--- config.mk ---
export PLATFORM = asap7
export DESIGN_NAME = hybrid_sequencer
export DESIGN_NICKNAME = d
export VERILOG_FILES = /design/src/rtl/hybrid_sequencer.sv
export SDC_FILE = /design/constraint.sdc
export NUM_CORES = 1
export LEC_CHECK = 0
export ABC_AREA = 1
export BUFFER_PORTS_ARGS = -buffer_cell BUFx4_ASAP7_75t_R
export CORE_MARGIN = 1
export CORE_UTILIZATION = 56
export CORNER = TC
export DETAILED_ROUTE_END_ITERATION = 8
export HOLD_SLACK_MARGIN = 8.0
export PLACE_DENSITY = 0.81
export SYNTH_ARGS = -nofsm -noshare
export SYNTH_HDL_FRONTEND = slang
export SYNTH_SLANG_ARGS = --single-unit
--- constraint.sdc ---
# times in ps, capacitances in fF
create_clock -name i_clock -period 1960 [get_ports i_clock]
set_input_delay 196 -clock i_clock [delete_from_list [all_inputs] [get_ports i_clock]]
set_output_delay 196 -clock i_clock [all_outputs]
set_load 3 [all_outputs]
--- src/rtl/hybrid_sequencer.sv ---
// Soft-start, commutation and protection sequencer for a half-bridge leg under
// hybrid control: ramps the switching-surface angle, inserts dead time and enforces dwell.
module hybrid_sequencer #(
    parameter int          DEAD_TIME  = 10,
    parameter int          MIN_DWELL  = 50,
    parameter int          RAMP_DIV   = 100,
    parameter logic [31:0] THETA_STEP = 32'd1000,
    parameter logic [13:0] I_LIMIT    = 14'd4000
) (
    input  logic               i_clock,
    input  logic               i_RESET,
    input  logic               i_enable,
    input  logic               i_sigma,
    input  logic signed [13:0] i_iC,
    input  logic signed [31:0] i_theta_start,
    input  logic signed [31:0] i_theta_target,
    input  logic               i_fault_clr,
    output logic signed [31:0] o_theta,
    output logic               o_gate_H,
    output logic               o_gate_L,
    output logic [1:0]         o_state,
    output logic               o_fault
);

    typedef enum logic [1:0] {
        S_IDLE  = 2'd0,
        S_RAMP  = 2'd1,
        S_RUN   = 2'd2,
        S_FAULT = 2'd3
    } state_t;

    localparam int DTW = (DEAD_TIME > 1) ? $clog2(DEAD_TIME) : 1;
    localparam int DWW = (MIN_DWELL > 0) ? $clog2(MIN_DWELL + 1) : 1;
    localparam int RDW = (RAMP_DIV > 1) ? $clog2(RAMP_DIV) : 1;
    localparam logic [DTW-1:0] DT_LAST   = DTW'(DEAD_TIME - 1);
    localparam logic [DWW-1:0] DWELL_MAX = DWW'(MIN_DWELL);
    localparam logic [RDW-1:0] RAMP_LAST = RDW'(RAMP_DIV - 1);

    state_t             r_state;
    logic               r_s, r_lat, r_dt_act;
    logic [DTW-1:0]     r_dt_cnt;
    logic [DWW-1:0]     r_dwell;
    logic [RDW-1:0]     r_ramp_cnt;
    logic signed [31:0] r_theta;
    logic               r_gate_H, r_gate_L, r_fault;

    state_t             w_nx_state;
    logic               w_nx_s, w_nx_lat, w_nx_dt_act, w_commit, w_nx_drive;
    logic [DTW-1:0]     w_nx_dt_cnt;
    logic [DWW-1:0]     w_nx_dwell;
    logic [RDW-1:0]     w_nx_ramp_cnt;
    logic signed [31:0] w_nx_theta, w_theta_step;
    logic signed [33:0] w_diff;
    logic [33:0]        w_mag;
    logic [14:0]        w_iC_ext, w_iabs;
    logic               w_oc;

    // 15-bit magnitude so the most negative sample does not wrap
    assign w_iC_ext = {i_iC[13], i_iC};
    assign w_iabs   = i_iC[13] ? (~w_iC_ext + 15'd1) : w_iC_ext;
    assign w_oc     = (w_iabs > {1'b0, I_LIMIT});

    // One ramp step toward the target, clamped so it never passes it
    assign w_diff       = $signed({{2{i_theta_target[31]}}, i_theta_target})
                        - $signed({{2{r_theta[31]}}, r_theta});
    assign w_mag        = w_diff[33] ? 34'(-w_diff) : 34'(w_diff);
    assign w_theta_step = (w_mag <= {2'b00, THETA_STEP}) ? i_theta_target :
                          (w_diff[33] ? (r_theta - THETA_STEP) : (r_theta + THETA_STEP));

    always_comb begin
        w_nx_state    = r_state;
        w_nx_s        = r_s;
        w_nx_lat      = r_lat;
        w_nx_dt_act   = r_dt_act;
        w_nx_dt_cnt   = r_dt_cnt;
        w_nx_ramp_cnt = r_ramp_cnt;
        w_nx_theta    = r_theta;
        w_commit      = 1'b0;
        case (r_state)
            S_IDLE: begin
                w_nx_theta = i_theta_start;
                if (i_enable) begin
                    w_nx_state    = S_RAMP;
                    w_nx_ramp_cnt = '0;
                    w_nx_dt_act   = 1'b1;
                    w_nx_dt_cnt   = '0;
                    w_nx_lat      = i_sigma;
                end
            end
            S_RAMP, S_RUN: begin
                if (w_oc) begin
                    w_nx_state  = S_FAULT;
                    w_nx_dt_act = 1'b0;
                    w_nx_dt_cnt = '0;
                end else if (!i_enable) begin
                    w_nx_state  = S_IDLE;
                    w_nx_dt_act = 1'b0;
                    w_nx_dt_cnt = '0;
                    w_nx_theta  = i_theta_start;
                end else begin
                    if (r_dt_act) begin
                        if (r_dt_cnt == DT_LAST) begin
                            w_commit    = 1'b1;
                            w_nx_s      = r_lat;
                            w_nx_dt_act = 1'b0;
                            w_nx_dt_cnt = '0;
                        end else begin
                            w_nx_dt_cnt = r_dt_cnt + 1'b1;
                        end
                    end else if ((r_s != i_sigma) && (r_dwell == DWELL_MAX)) begin
                        w_nx_dt_act = 1'b1;
                        w_nx_dt_cnt = '0;
                        w_nx_lat    = i_sigma;
                    end
                    if (r_state == S_RUN) begin
                        w_nx_theta = i_theta_target;
                    end else if (r_theta == i_theta_target) begin
                        w_nx_state = S_RUN;
                    end else if (r_ramp_cnt == RAMP_LAST) begin
                        w_nx_ramp_cnt = '0;
                        w_nx_theta    = w_theta_step;
                    end else begin
                        w_nx_ramp_cnt = r_ramp_cnt + 1'b1;
                    end
                end
            end
            S_FAULT: begin
                if (i_fault_clr && !i_enable) begin
                    w_nx_state = S_IDLE;
                    w_nx_theta = i_theta_start;
                end
            end
            default: w_nx_state = S_IDLE;
        endcase
        w_nx_dwell = w_commit ? '0 : ((r_dwell == DWELL_MAX) ? r_dwell : r_dwell + 1'b1);
        w_nx_drive = ((w_nx_state == S_RAMP) || (w_nx_state == S_RUN)) && !w_nx_dt_act;
    end

    always_ff @(posedge i_clock or negedge i_RESET) begin
        if (!i_RESET) begin
            r_state    <= S_IDLE;
            r_s        <= 1'b0;
            r_lat      <= 1'b0;
            r_dt_act   <= 1'b0;
            r_dt_cnt   <= '0;
            r_dwell    <= DWELL_MAX;
            r_ramp_cnt <= '0;
            r_theta    <= '0;
            r_gate_H   <= 1'b0;
            r_gate_L   <= 1'b0;
            r_fault    <= 1'b0;
        end else begin
            r_state    <= w_nx_state;
            r_s        <= w_nx_s;
            r_lat      <= w_nx_lat;
            r_dt_act   <= w_nx_dt_act;
            r_dt_cnt   <= w_nx_dt_cnt;
            r_dwell    <= w_nx_dwell;
            r_ramp_cnt <= w_nx_ramp_cnt;
            r_theta    <= w_nx_theta;
            r_gate_H   <= w_nx_drive & w_nx_s;
            r_gate_L   <= w_nx_drive & ~w_nx_s;
            r_fault    <= (w_nx_state == S_FAULT);
        end
    end

    assign o_theta  = r_theta;
    assign o_gate_H = r_gate_H;
    assign o_gate_L = r_gate_L;
    assign o_state  = r_state;
    assign o_fault  = r_fault;

endmodule

== Word level (Yosys, flattened, before mapping) ==
Cells that the tools add are included.

* $add $sub $neg: 8
* $lt $le $gt $ge: 2
* Equal/unequal tests: 23
* Multiplexer cells: 57
* Bitwise operators: 4
* Reductions and logical operators: 13

{| class="wikitable"
|+ Operators with widths
! cell !! number
|-
| two-way mux 32 bit || 8
|-
| one-hot mux 32 bit (3 select lines) || 1
|-
| two-way mux 7 bit || 6
|-
| less-or-equal comparator 34 x 10 -> 1 bit (second input constant) || 1
|-
| two-way mux 34 bit || 1
|-
| negation 33 -> 34 bit || 1
|-
| subtractor 32 x 32 -> 33 bit || 1
|-
| adder 32 x 10 -> 32 bit (second input constant) || 1
|-
| equality test 32 bit || 1
|-
| subtractor 32 x 10 -> 32 bit (second input constant) || 1
|-
| two-way mux 4 bit || 6
|-
| two-way mux 1 bit || 21
|-
| != test 2 bit (second input constant) || 9
|-
| adder 15 x 1 -> 15 bit (second input constant) || 1
|-
| > comparator 15 x 12 -> 1 bit (second input constant) || 1
|-
| two-way mux 15 bit || 1
|-
| NOT 15 bit || 1
|-
| one-hot mux 7 bit (2 select lines) || 1
|-
| two-way mux 2 bit || 6
|-
| two-way mux 6 bit || 2
|-
| AND reduction 6 bit || 2
|-
| equality test 2 bit (second input constant) || 4
|-
| != test 4 bit (second input constant) || 2
|-
| one-hot mux 4 bit (2 select lines) || 1
|-
| other kinds (21) || 27
|}

* Flip-flop bits (word level): 57
* Bits of input ports: 83
* Word-level logic and storage cells: 118

== Logic depth before layout (Yosys ltp) ==
Gate-level depths: netlist of the first run.

* Depth after elaboration: 11
* Depth in mapped cells: 29

== Worst setup path after synthesis of the first run ==
Ideal clock, no wire load.

* Path type: input-to-reg
* Start point: input port i_theta_target[1]
* End point: register r_theta[29] (netlist: o_theta[29])
* Arrival: 836.7 ps
* Required time: 1935.5 ps
* Setup slack: 1098.8 ps
* Cell stages on the path: 27
* Cells stage by stage: NAND2x2 OAI21x1 AOI21x1 OAI21x1 INVx1 OAI21x1 AOI21x1 INVx1 AO21x1 FAx1 BUFx8 INVx1 BUFx2 OA21x2 AO21x1 AO21x1 AO32x1 AOI21x1 NOR2x1 AO21x1 AO21x1 AO21x1 AO21x1 XOR2x2 NAND2x1 OAI21x1 AOI21x1

* Cells in the longest elaborated chain, start to end: 11
* Elaborated cells between the ends (all ways): 15
* Those cells by class: add/sub: 2; order compare: 1; eq/ne: 2; mux: 9; reduce/logical: 1

{| class="wikitable"
|+ Ends and longest elaborated chain
! item !! RTL line !! RTL
|-
| start: declaration || 16 || <nowiki>input logic signed [31:0] i_theta_target,</nowiki>
|-
| subtractor 32 x 32 -> 33 bit || 65 || <nowiki>- $signed({{2{r_theta[31]}}, r_theta});</nowiki>
|-
| negation 33 -> 34 bit || 66 || <nowiki>assign w_mag = w_diff[33] ? 34'(-w_diff) : 34'(w_diff);</nowiki>
|-
| two-way mux 34 bit || 66 ||
|-
| less-or-equal comparator 34 x 10 -> 1 bit || 67 || <nowiki>assign w_theta_step = (w_mag <= {2'b00, THETA_STEP}) ? i_theta_target :</nowiki>
|-
| two-way mux 32 bit || 67 ||
|-
| two-way mux 32 bit || 119 || <nowiki>end else if (r_ramp_cnt == RAMP_LAST) begin</nowiki>
|-
| two-way mux 32 bit || 117 || <nowiki>end else if (r_theta == i_theta_target) begin</nowiki>
|-
| two-way mux 32 bit || 115 || <nowiki>if (r_state == S_RUN) begin</nowiki>
|-
| two-way mux 32 bit || 95 || <nowiki>end else if (!i_enable) begin</nowiki>
|-
| two-way mux 32 bit || 91 || <nowiki>if (w_oc) begin</nowiki>
|-
| one-hot mux 32 bit (3 select lines) || 79 || <nowiki>case (r_state)</nowiki>
|-
| end signal: assignment || 160 || <nowiki>r_theta <= w_nx_theta;</nowiki>
|-
| end: declaration || 44 || <nowiki>logic signed [31:0] r_theta;</nowiki>
|}

Several ways; a longest one is shown, not always the timed one. The select of a mux whose other input is x is not followed.
A chain may end at the register's enable or synchronous reset.

== Final worst setup path of the first run ==
Ends and elaborated chain as after synthesis.

==> flow_metrics.env, run 1 <==
export IMPL_ctsHoldBuffers=0
export IMPL_core_um2=257
export IMPL_critPathLaunch="i_theta_target[1]"
export IMPL_drv_slew=0
export IMPL_crit_arrival_ps=944
export IMPL_max_freq_ghz=1.11
export IMPL_start_util=0.570
export IMPL_yosys_top_cells_area="DFFASRHQNx1 (15%), AOI21x1 (11%), NAND2x1 (9.4%)"
export IMPL_gp_congestion=0.605
export IMPL_port_buffers=119
export IMPL_post_route_min_period_ps=900
export IMPL_num_rows=59
export IMPL_min_path_type="register to register"
export IMPL_ant_nets=0
export IMPL_cts_root_buf="BUFx4"
export IMPL_drive_above_1_share=0.292
export IMPL_diodes=0
export IMPL_track_usage=0.115
export IMPL_cts_buffer_depth=2
export IMPL_die_y_um=18.2
export IMPL_slew_headroom=0.392
export IMPL_rsz0062_at_grt="false"
export IMPL_max_cap_violations=0
export IMPL_setup_violations=0
export IMPL_synth_cells=1310
export IMPL_endpoint="o_theta[29]"
export IMPL_numCtsBuffers=9
export IMPL_rr_worst_depth=26
export IMPL_overflow=0
export IMPL_rrSetupSlack_ps=1125
export IMPL_hold_depth=1
export IMPL_grt_max_degree=58
export IMPL_postCtsSetupBuffers=0
export IMPL_area_growth_syn_to_layout_pct=10.9
export IMPL_worstMarginPinSlew_ps=195
export IMPL_drt_initial_drc_count=241
export IMPL_final_cell_count_no_fill=1583
export IMPL_remaining_drc_errors=0
export IMPL_ctsHtreeMaxLevel=3
export IMPL_grt_pass1_vias=10343
export IMPL_synth_top_area_frac=0.148
export IMPL_finalHoldViolCount=0
export IMPL_vias_per_cell=7.01
export IMPL_holdWs_ps=60.6
export IMPL_die_area_um2=330
export IMPL_ys_seq_area_frac=0.148
export IMPL_dp_hpwl_um=2630
export IMPL_routed_wl_um=3080
export IMPL_setup_tns_ps=0
export IMPL_critical_path_endpoint_type="register"
export IMPL_yosysWarnings=1
export IMPL_path_max_fanout=53
export IMPL_clock_skew_ps=4.71
export IMPL_clk_pin_slew_ps=23
export IMPL_cts_tree="built"
export IMPL_fin_crit_sh=0.459
export IMPL_wl_per_cell_um=1.95
export IMPL_cp_start_kind="input port"
export IMPL_nets=1545
export IMPL_post_synth_cell_area_avg_um2=0.112
export IMPL_ctsResizeCount=0
export IMPL_drtPass1Iterations=4
export IMPL_yosysTopAreaCell="DFFASRHQNx1"
export IMPL_reg2reg_to="o_theta[29]"
export IMPL_vias=11103
export IMPL_insertion_delay_ps=65
export IMPL_ios=120
export IMPL_timing_rr_start="o_theta[1]"
export IMPL_outcome="finished clean"
export IMPL_synth_cell_types=43
export IMPL_synth_seq_cells=57
export IMPL_syn_area_um2=146
export IMPL_path_class="input port to register"
export IMPL_dieWidth_um=18.2
export IMPL_cts_sinks=57
export IMPL_grt_pass1_wl_um=4940
export IMPL_dpl_cell_count=1567
export IMPL_cp_required_ps=2004
[cells in the final DEF, fill, tap and decap left out, types with 6 or more instances in the layout]
cell / count
NAND2x2: 6
MAJx2: 6
TIEHIx1: 57
XNOR2x2: 75
AND3x1: 25
OA21x2: 25
AOI21x1: 133
NAND2x1: 158
XOR2x2: 72
AO21x1: 93
BUFx4: 128
NOR2x1: 148
NOR3x1: 12
NAND3x1: 23
INVx1: 195
OR3x1: 12
AND2x2: 87
BUFx3: 6
OAI21x1: 93
DFFASRHQNx1: 57
[synth_stat cells, drive strengths merged]
master,instances
TIEHI,1
DFFASRHQN,57
NOR2,149
AND3,26
AO21,93
AO221,5
XOR2,73
NAND2,164
OA21,25
OR3,12
OAI21,93
AND4,4
AOI211,2
OR5,1
AOI22,4
XNOR2,75
NOR3,13
OR2,1
AND2,88
AOI21,133
BUF,43
INV,199
AND5,3
MAJ,6
OA211,4
OR4,3
FA,2
OAI22,1
NAND3,25
AO32,4
AO22,1
[flip-flops by register name, summed over array words and instances, names as in the netlist]
signal      count
o_fault         1
o_gate_H        1
o_gate_L        1
o_state         2
o_theta        32
r_dt_act        1
r_dt_cnt        4
r_dwell         6
r_lat           1
r_ramp_cnt      7
r_s             1
[how the worst min path moves through the flow]
stage | start | end | slack [ps]
final | r_ramp_cnt[1] | r_ramp_cnt[1] | 61
after global routing | r_ramp_cnt[1] | r_ramp_cnt[1] | 62
after CTS | r_ramp_cnt[1] | r_ramp_cnt[1] | 60
after detailed placement | r_ramp_cnt[1] | r_ramp_cnt[1] | 61
after global placement | r_ramp_cnt[1] | r_ramp_cnt[1] | 59
after floorplan | r_ramp_cnt[1] | r_ramp_cnt[1] | 58
[critical path, cell delays in order]
cell and delay [ps]:
BUFx4 26, NOR2x2 11, OAI21x1 39, AOI21x1 45, OAI21x1 35, INVx1 18
OAI21x1 21, AOI21x1 19, INVx1 12, AO21x1 23, FAx1 31, BUFx6f 53
FAx1 53, INVx1 15, AO21x1 27, AO21x1 26, AO32x1 40, AOI21x1 20
NOR2x1 17, AO21x1 30, AO21x1 28, AO21x1 32, AO21x1 28, XOR2x2 27
NAND2x1 15, OAI21x1 16, AOI21x1 14
[final cells by class]
type,instances,area (um^2)
timing repair buffer,126,12.8
inverter,199,8.76
tie,57,2.49
sequential,57,21.6
tap,118,3.44
clock inverter,7,0.875
clock buffer,9,0.919
fill,1374,94.8
multi-input combinational,1010,112
[logic make-up after synthesis]
group / share of synthesized area
DFF: 0.148
AOI/OAI and AO/OA: 0.273
xor gates and xnor gates: 0.162
adders and majority gates: 0.00816
other: 0.000299
buffers and inverters: 0.0910
and+or+nand+nor: 0.318
[per-stage QoR]
step,util,area (um^2),setup WS [ps]
after global placement,0.625,161,1010
after global routing,0.631,162,1033
after CTS,0.631,162,1070
final,0.631,162,1060
after floorplan,-,149,1099
after detailed placement,0.625,161,998
[layer usage]
metal	global-route usage	wire, um	up-vias
M1	-	-	4428
M2	0.273	1140	6011
M3	0.243	1570	570
M4	0.0193	293	94
M5	0.0195	75	0
M6	0	0	0
M7	0	0	-
Power of run 1 is left out: the tool's default activity adds up to more than one toggle a clock period on the data nets, which glitch-free logic cannot reach.
==> run 2, diff against run 1 <==
- ABC_AREA: 1 -> 0
- PLACE_DENSITY: 0.81 -> 0.82
- clock period: 1960 -> 920 ps (I/O delays scaled with it)
==> run 2 against run 1 <==
Setup slack worse by 1000 ps; hold slack got worse by 7.0 ps; utilization is 2.4 points higher; flip-flop and latch count is the same; count of clock-buffer cells in the layout up 4; synthesized cell count fell by 19%; final area decreased by 10%; die area down 12%; critical path depth decreased by 3; final cell count fell by 15%; critical path type is now register to register.
==> flow_metrics.env, run 2 <==
export IMPL_nets=1311
export IMPL_finalHoldViolCount=0
export IMPL_holdWs_ps=53.6
export IMPL_routed_wl_um=3280
export IMPL_gp_congestion=0.667
export IMPL_slew_headroom=0.353
export IMPL_max_cap_violations=0
export IMPL_clk_pin_slew_ps=22
export IMPL_crit_arrival_ps=937
export IMPL_fin_crit_sh=0.973
export IMPL_largest_register_ffs=32
export IMPL_start_util=0.570
export IMPL_drive_above_1_share=0.441
export IMPL_post_synth_cell_area_avg_um2=0.120
export IMPL_rr_worst_depth=24
export IMPL_grt_pass1_wl_um=5050
export IMPL_num_rows=55
export IMPL_yosys_top_cells_area="DFFASRHQNx1 (17%), XNOR2x2 (7.6%), XOR2x2 (7.1%)"
export IMPL_timing_rr_start="o_theta[18]"
export IMPL_dp_hpwl_um=2600
export IMPL_ys_async_sr_fraction=1.00
export IMPL_critPathMaxStageDelay_ps=85
export IMPL_ctsHtreeMaxLevel=3
export IMPL_synth_cell_types=47
export IMPL_leakagePower_nw=111
export IMPL_ant_nets=0
export IMPL_worstPathBufferInverterCount=3
export IMPL_cts_root_buf="BUFx4"
export IMPL_track_usage=0.135
export IMPL_synth_top_area_frac=0.170
export IMPL_vias=11221
export IMPL_area_growth_syn_to_layout_pct=14.9
export IMPL_max_freq_ghz=1.12
export IMPL_ctsResizeCount=0
export IMPL_drtPass1Iterations=6
export IMPL_dieWidth_um=17.1
export IMPL_yosys_cell_count_top_type="INVx1"
export IMPL_syn_area_um2=127
export IMPL_remaining_drc_errors=0
export IMPL_clock_skew_ps=4.24
export IMPL_core_um2=223
export IMPL_final_common_cell="BUFx4"
export IMPL_post_route_min_period_ps=895
export IMPL_min_path_type="input port to async pin"
export IMPL_yosysWarnings=1
export IMPL_wl_per_cell_um=2.44
export IMPL_cts_tree="built"
export IMPL_numCtsBuffers=9
export IMPL_setup_tns_ps=0
export IMPL_yosysTopAreaCell="DFFASRHQNx1"
export IMPL_setup_violations=0
export IMPL_crit_chain="XOR2x2 -> AND2x2 -> AO221x1 -> AO221x1 -> AO31x2 -> AO221x1 -> AO32x1 -> MAJx2 -> FAx1 -> BUFx3 -> INVx1 -> BUFx3 -> OA21x2 -> OA33x2 -> OA222x2 -> OA21x2 -> OR5x1 -> AO21x1 -> NOR2x1 -> OR2x2 -> XNOR2x2 -> AND2x2 -> AO221x1 -> AOI22x1"
export IMPL_vias_per_cell=8.37
export IMPL_die_area_um2=291
export IMPL_cts_buffer_depth=2
export IMPL_critical_path_endpoint_type="register"
export IMPL_drv_slew=0
export IMPL_synth_flop_cell="DFFASRHQNx1"
export IMPL_worstMarginPinSlew_ps=207
export IMPL_path_class="register to register"
export IMPL_path_max_fanout=23
export IMPL_port_buffers=119
export IMPL_ios=120
export IMPL_ctsHoldBuffers=0
export IMPL_cp_required_ps=961
export IMPL_ys_seq_area_frac=0.170
export IMPL_cpMaxStageDelayCell="DFFASRHQNx1"
export IMPL_multiInputGateArea_um2=96.0
export IMPL_die_y_um=17.1
export IMPL_insertion_delay_ps=63
export IMPL_dpl_cell_count=1325
export IMPL_cp_start_kind="register"
export IMPL_synth_seq_cells=57
export IMPL_fill_cells=1231
export IMPL_overflow=0
export IMPL_reg2reg_to="o_theta[31]"
export IMPL_most_common_layout_cells="BUFx4 (128), INVx1 (92), AO21x1 (90), AND2x2 (78), XNOR2x2 (60)"
export IMPL_synthTopCellsByCount="INVx1 (92), AO21x1 (90), AND2x2 (78)"
export IMPL_drt_initial_drc_count=335
export IMPL_outcome="finished clean"
export IMPL_crit_family="compound AO/OA/AOI/OAI gates"
export IMPL_vdd_ir_drop_max_v=0.00374
export IMPL_cts_sinks=57
export IMPL_regArea_um2=21.6
export IMPL_diodes=0
export IMPL_critical_path_most_common_cell="AO221x1"
export IMPL_p_per_area_mw_per_mm2=9810
export IMPL_rrSetupSlack_ps=25
export IMPL_final_cell_count_no_fill=1341
export IMPL_synth_cells=1057
export IMPL_grt_pass1_vias=10102
export IMPL_postCtsSetupBuffers=0
export IMPL_grt_max_degree=58
export IMPL_rsz0062_at_grt="false"
==> run 2: kinds of logic (layout without fill, tap and decap cells) <==
| family | Yosys count | in the layout | share of synthesized area |
|---|---|---|---|
| other cells | 1 | 57 | 0.000344 |
| simple gates | 373 | 373 | 0.278 |
| flops | 57 | 57 | 0.170 |
| buf+inv | 161 | 279 | 0.0743 |
| fa+ha+maj | 9 | 9 | 0.0104 |
| xor+xnor | 117 | 117 | 0.148 |
| compound gates | 339 | 339 | 0.319 |
==> run 2: area by class of cell <==
cell class,instances,area share
clock inverter,3,0.00170
sequential,57,0.148
clock buffer,13,0.0108
multi-input combinational,838,0.658
timing repair buffer,171,0.115
tie,57,0.0171
inverter,92,0.0276
tap,110,0.0220
==> run 2: worst reg2reg max path: cells and delay by family (launching register included) <==
kind                       cells  stage delay (ps)
adders and majority gates      2               77
xor gates and xnor gates       2               79
and+or+nand+nor                5              128
AOI/OAI and AO/OA             12              386
DFF                            1               85
buffers and inverters          3              119
==> run 2: worst max path at each step <==
stage | start | to | slack (ps) | depth (start not counted)
3_3_place_gp | i_theta_target[3] | o_theta[31] | 13 | 25
4_1_cts | o_theta[13] | o_theta[31] | 29 | 24
3_5_place_dp | i_theta_target[3] | o_theta[31] | 8 | 25
6_report | o_theta[18] | o_theta[31] | 25 | 24
5_1_grt | o_theta[13] | o_theta[31] | 6 | 24
2_1_floorplan | i_theta_target[15] | o_theta[31] | 45 | 25
==> run 2: stage by stage <==
step / power (mW) / util / setup slack, ps / instance area [um^2]
2_1_floorplan: 1.19 / - / 45.0 / 130
3_3_place_gp: 1.35 / 0.647 / 13.4 / 144
3_5_place_dp: 1.36 / 0.647 / 7.91 / 144
4_1_cts: 1.42 / 0.655 / 28.9 / 146
5_1_grt: 1.48 / 0.655 / 5.65 / 146
6_report: 1.43 / 0.655 / 24.7 / 146
==> run 2: metal layers <==
metal | routed length [um] | track usage | up-vias | part of all wire
M1 | - | - | 4150 | -
M7 | 0 | 0 | - | 0
M4 | 497 | 0.0344 | 102 | 0.15
M3 | 1630 | 0.280 | 982 | 0.50
M6 | 0 | 0 | 0 | 0
M2 | 1060 | 0.313 | 5987 | 0.32
M5 | 91 | 0.0261 | 0 | 0.028
==> run 2: power by group <==
| group | internal, mW | switching (mW) |
|---|---|---|
| clock | 0.0327 | 0.0298 |
| sequential | 0.122 | 0.0462 |
| combinational | 0.612 | 0.590 |
No activity file was read; power rests on OpenSTA's default activity.
==> run 3, diff against run 2 <==
- ABC_AREA: 0 -> 1
- HOLD_SLACK_MARGIN: 8.0 -> 6.0
- PLACE_DENSITY: 0.82 -> 0.81
- SLEW_MARGIN: unset -> 40
==> run 3 against run 2 <==
Non-clock buffer count shrank 39; clock skew grew 1.2 ps; first-iteration DRC count down 59%; via count shrank 0.37%; hold slack worse by 8.1 ps; routed wire length fell by 3.0%; flip-flop and latch count stayed put; final cell count grew 18%.
==> flow_metrics.env, run 3 (synthesis results as in run 1) <==
export IMPL_outcome="finished clean"
export IMPL_crit_arrival_ps=862
export IMPL_finalHoldViolCount=0
export IMPL_max_freq_ghz=1.24
export IMPL_overflow=0
export IMPL_drv_slew=0
export IMPL_drt_initial_drc_count=137
export IMPL_core_um2=257
export IMPL_insertion_delay_ps=65
export IMPL_max_cap_violations=0
export IMPL_track_usage=0.118
export IMPL_crit_family="compound AO/OA/AOI/OAI gates"
export IMPL_ctsResizeCount=0
export IMPL_post_route_min_period_ps=805
export IMPL_clk_pin_slew_ps=26
export IMPL_nets=1551
export IMPL_setup_violations=0
export IMPL_gp_congestion=0.632
export IMPL_dieWidth_um=18.2
export IMPL_crit_cells=25
export IMPL_critical_path_most_common_cell="AOI21x1"
export IMPL_vias=11179
export IMPL_critPathMaxStageDelay_ps=91
export IMPL_diodes=0
export IMPL_fin_crit_sh=0.875
export IMPL_port_buffers=119
export IMPL_clock_skew_ps=5.47
export IMPL_cpMaxStageDelayCell="DFFASRHQNx1"
export IMPL_cts_sinks=57
export IMPL_postCtsSetupBuffers=0
export IMPL_die_area_um2=330
export IMPL_grt_max_degree=58
export IMPL_cts_root_buf="BUFx4"
export IMPL_setup_tns_ps=0
export IMPL_ant_nets=0
export IMPL_cp_start_kind="register"
export IMPL_drtPass1Iterations=4
export IMPL_fill_cells=1421
export IMPL_most_common_layout_cells="INVx1 (195), NAND2x1 (158), NOR2x1 (148), AOI21x1 (133), BUFx4 (128)"
export IMPL_slew_headroom=0.494
export IMPL_start_util=0.570
export IMPL_cp_required_ps=976
export IMPL_drive_above_1_share=0.295
export IMPL_remaining_drc_errors=0
export IMPL_num_rows=59
export IMPL_dp_hpwl_um=2720
export IMPL_ctsHtreeMaxLevel=3
export IMPL_area_growth_syn_to_layout_pct=11.6
export IMPL_path_class="register to register"
export IMPL_worstMarginPinSlew_ps=162
export IMPL_cts_tree="built"
export IMPL_min_path_type="input port to async pin"
export IMPL_die_y_um=18.2
export IMPL_vias_per_cell=7.04
export IMPL_cts_buffer_depth=2
export IMPL_rr_worst_depth=25
export IMPL_routed_wl_um=3180
export IMPL_path_max_fanout=32
export IMPL_ctsHoldBuffers=0
export IMPL_largest_register_ffs=32
export IMPL_numCtsBuffers=9
export IMPL_wl_per_cell_um=2.00
export IMPL_ios=120
export IMPL_grt_pass1_vias=10389
export IMPL_critical_path_endpoint_type="register"
export IMPL_final_common_cell="INVx1"
export IMPL_rsz0062_at_grt="false"
export IMPL_worstPathBufferInverterCount=5
export IMPL_grt_pass1_wl_um=5040
run 3: worst paths after layout:
| kind | start | endpoint | slack [ps] |
|---|---|---|---|
| max | o_theta[6] | o_theta[13] | 115 |
| min | i_RESET | o_theta[4] | 46 |
| max reg2reg | o_theta[6] | o_theta[13] | 115 |
| min reg2reg | r_ramp_cnt[1] | r_ramp_cnt[1] | 60 |
| max in group asynchronous | i_RESET | r_dwell[5] | 787 |
| min in group i_clock | i_theta_start[0] | o_theta[0] | 54 |
run 3: stage by stage:
stage               setup slack (ps)  std cells  area, um^2  hold slack, ps  utilization
finish                           115       1589         163            45.5        0.636
global route                    81.0       1589         163            47.8        0.636
CTS                              134       1587         163            49.8        0.634
detailed placement               106       1571         161            61.4        0.627
global placement                 118       1568         161            59.3        0.626
floorplan                        157       1366         149            57.8            -
run 3: metal layers:
layer / vias up / GRT usage / routed length, um
M7: - / 0 / 0
M6: 0 / 0 / 0
M5: 0 / 0.0222 / 95
M4: 98 / 0.0210 / 344
M3: 685 / 0.250 / 1610
M2: 5956 / 0.278 / 1130
M1: 4440 / - / -
run 3: layout make-up:
cell class,instances,area (um^2),area share
clock buffer,9,0.919,0.00562
clock inverter,7,0.875,0.00535
inverter,199,8.76,0.0536
multi-input combinational,1010,112,0.682
sequential,57,21.6,0.132
tap,118,3.44,0.0210
tie,57,2.49,0.0153
timing repair buffer,132,13.9,0.0848
run 3: worst reg2reg max path, stage by stage (launching register included):
cell and delay (ps):
DFFASRHQNx1 91, NAND2x1 42, AOI21x1 27, AOI21x1 25, OAI21x1 23, INVx1 17
OAI21x1 15, AOI21x1 23, INVx1 11, AO21x1 26, FAx1 72, INVx2 45
BUFx6f 42, AOI21x1 59, OAI21x1 15, NAND2x1 19, NOR3x1 19, NAND3x1 17
NOR2x1 16, NAND3x1 17, NOR3x1 17, AOI21x1 54, BUFx6f 50, OAI21x1 26
NAND2x1 20, AOI21x1 11
Power of run 3 is left out for the same reason.
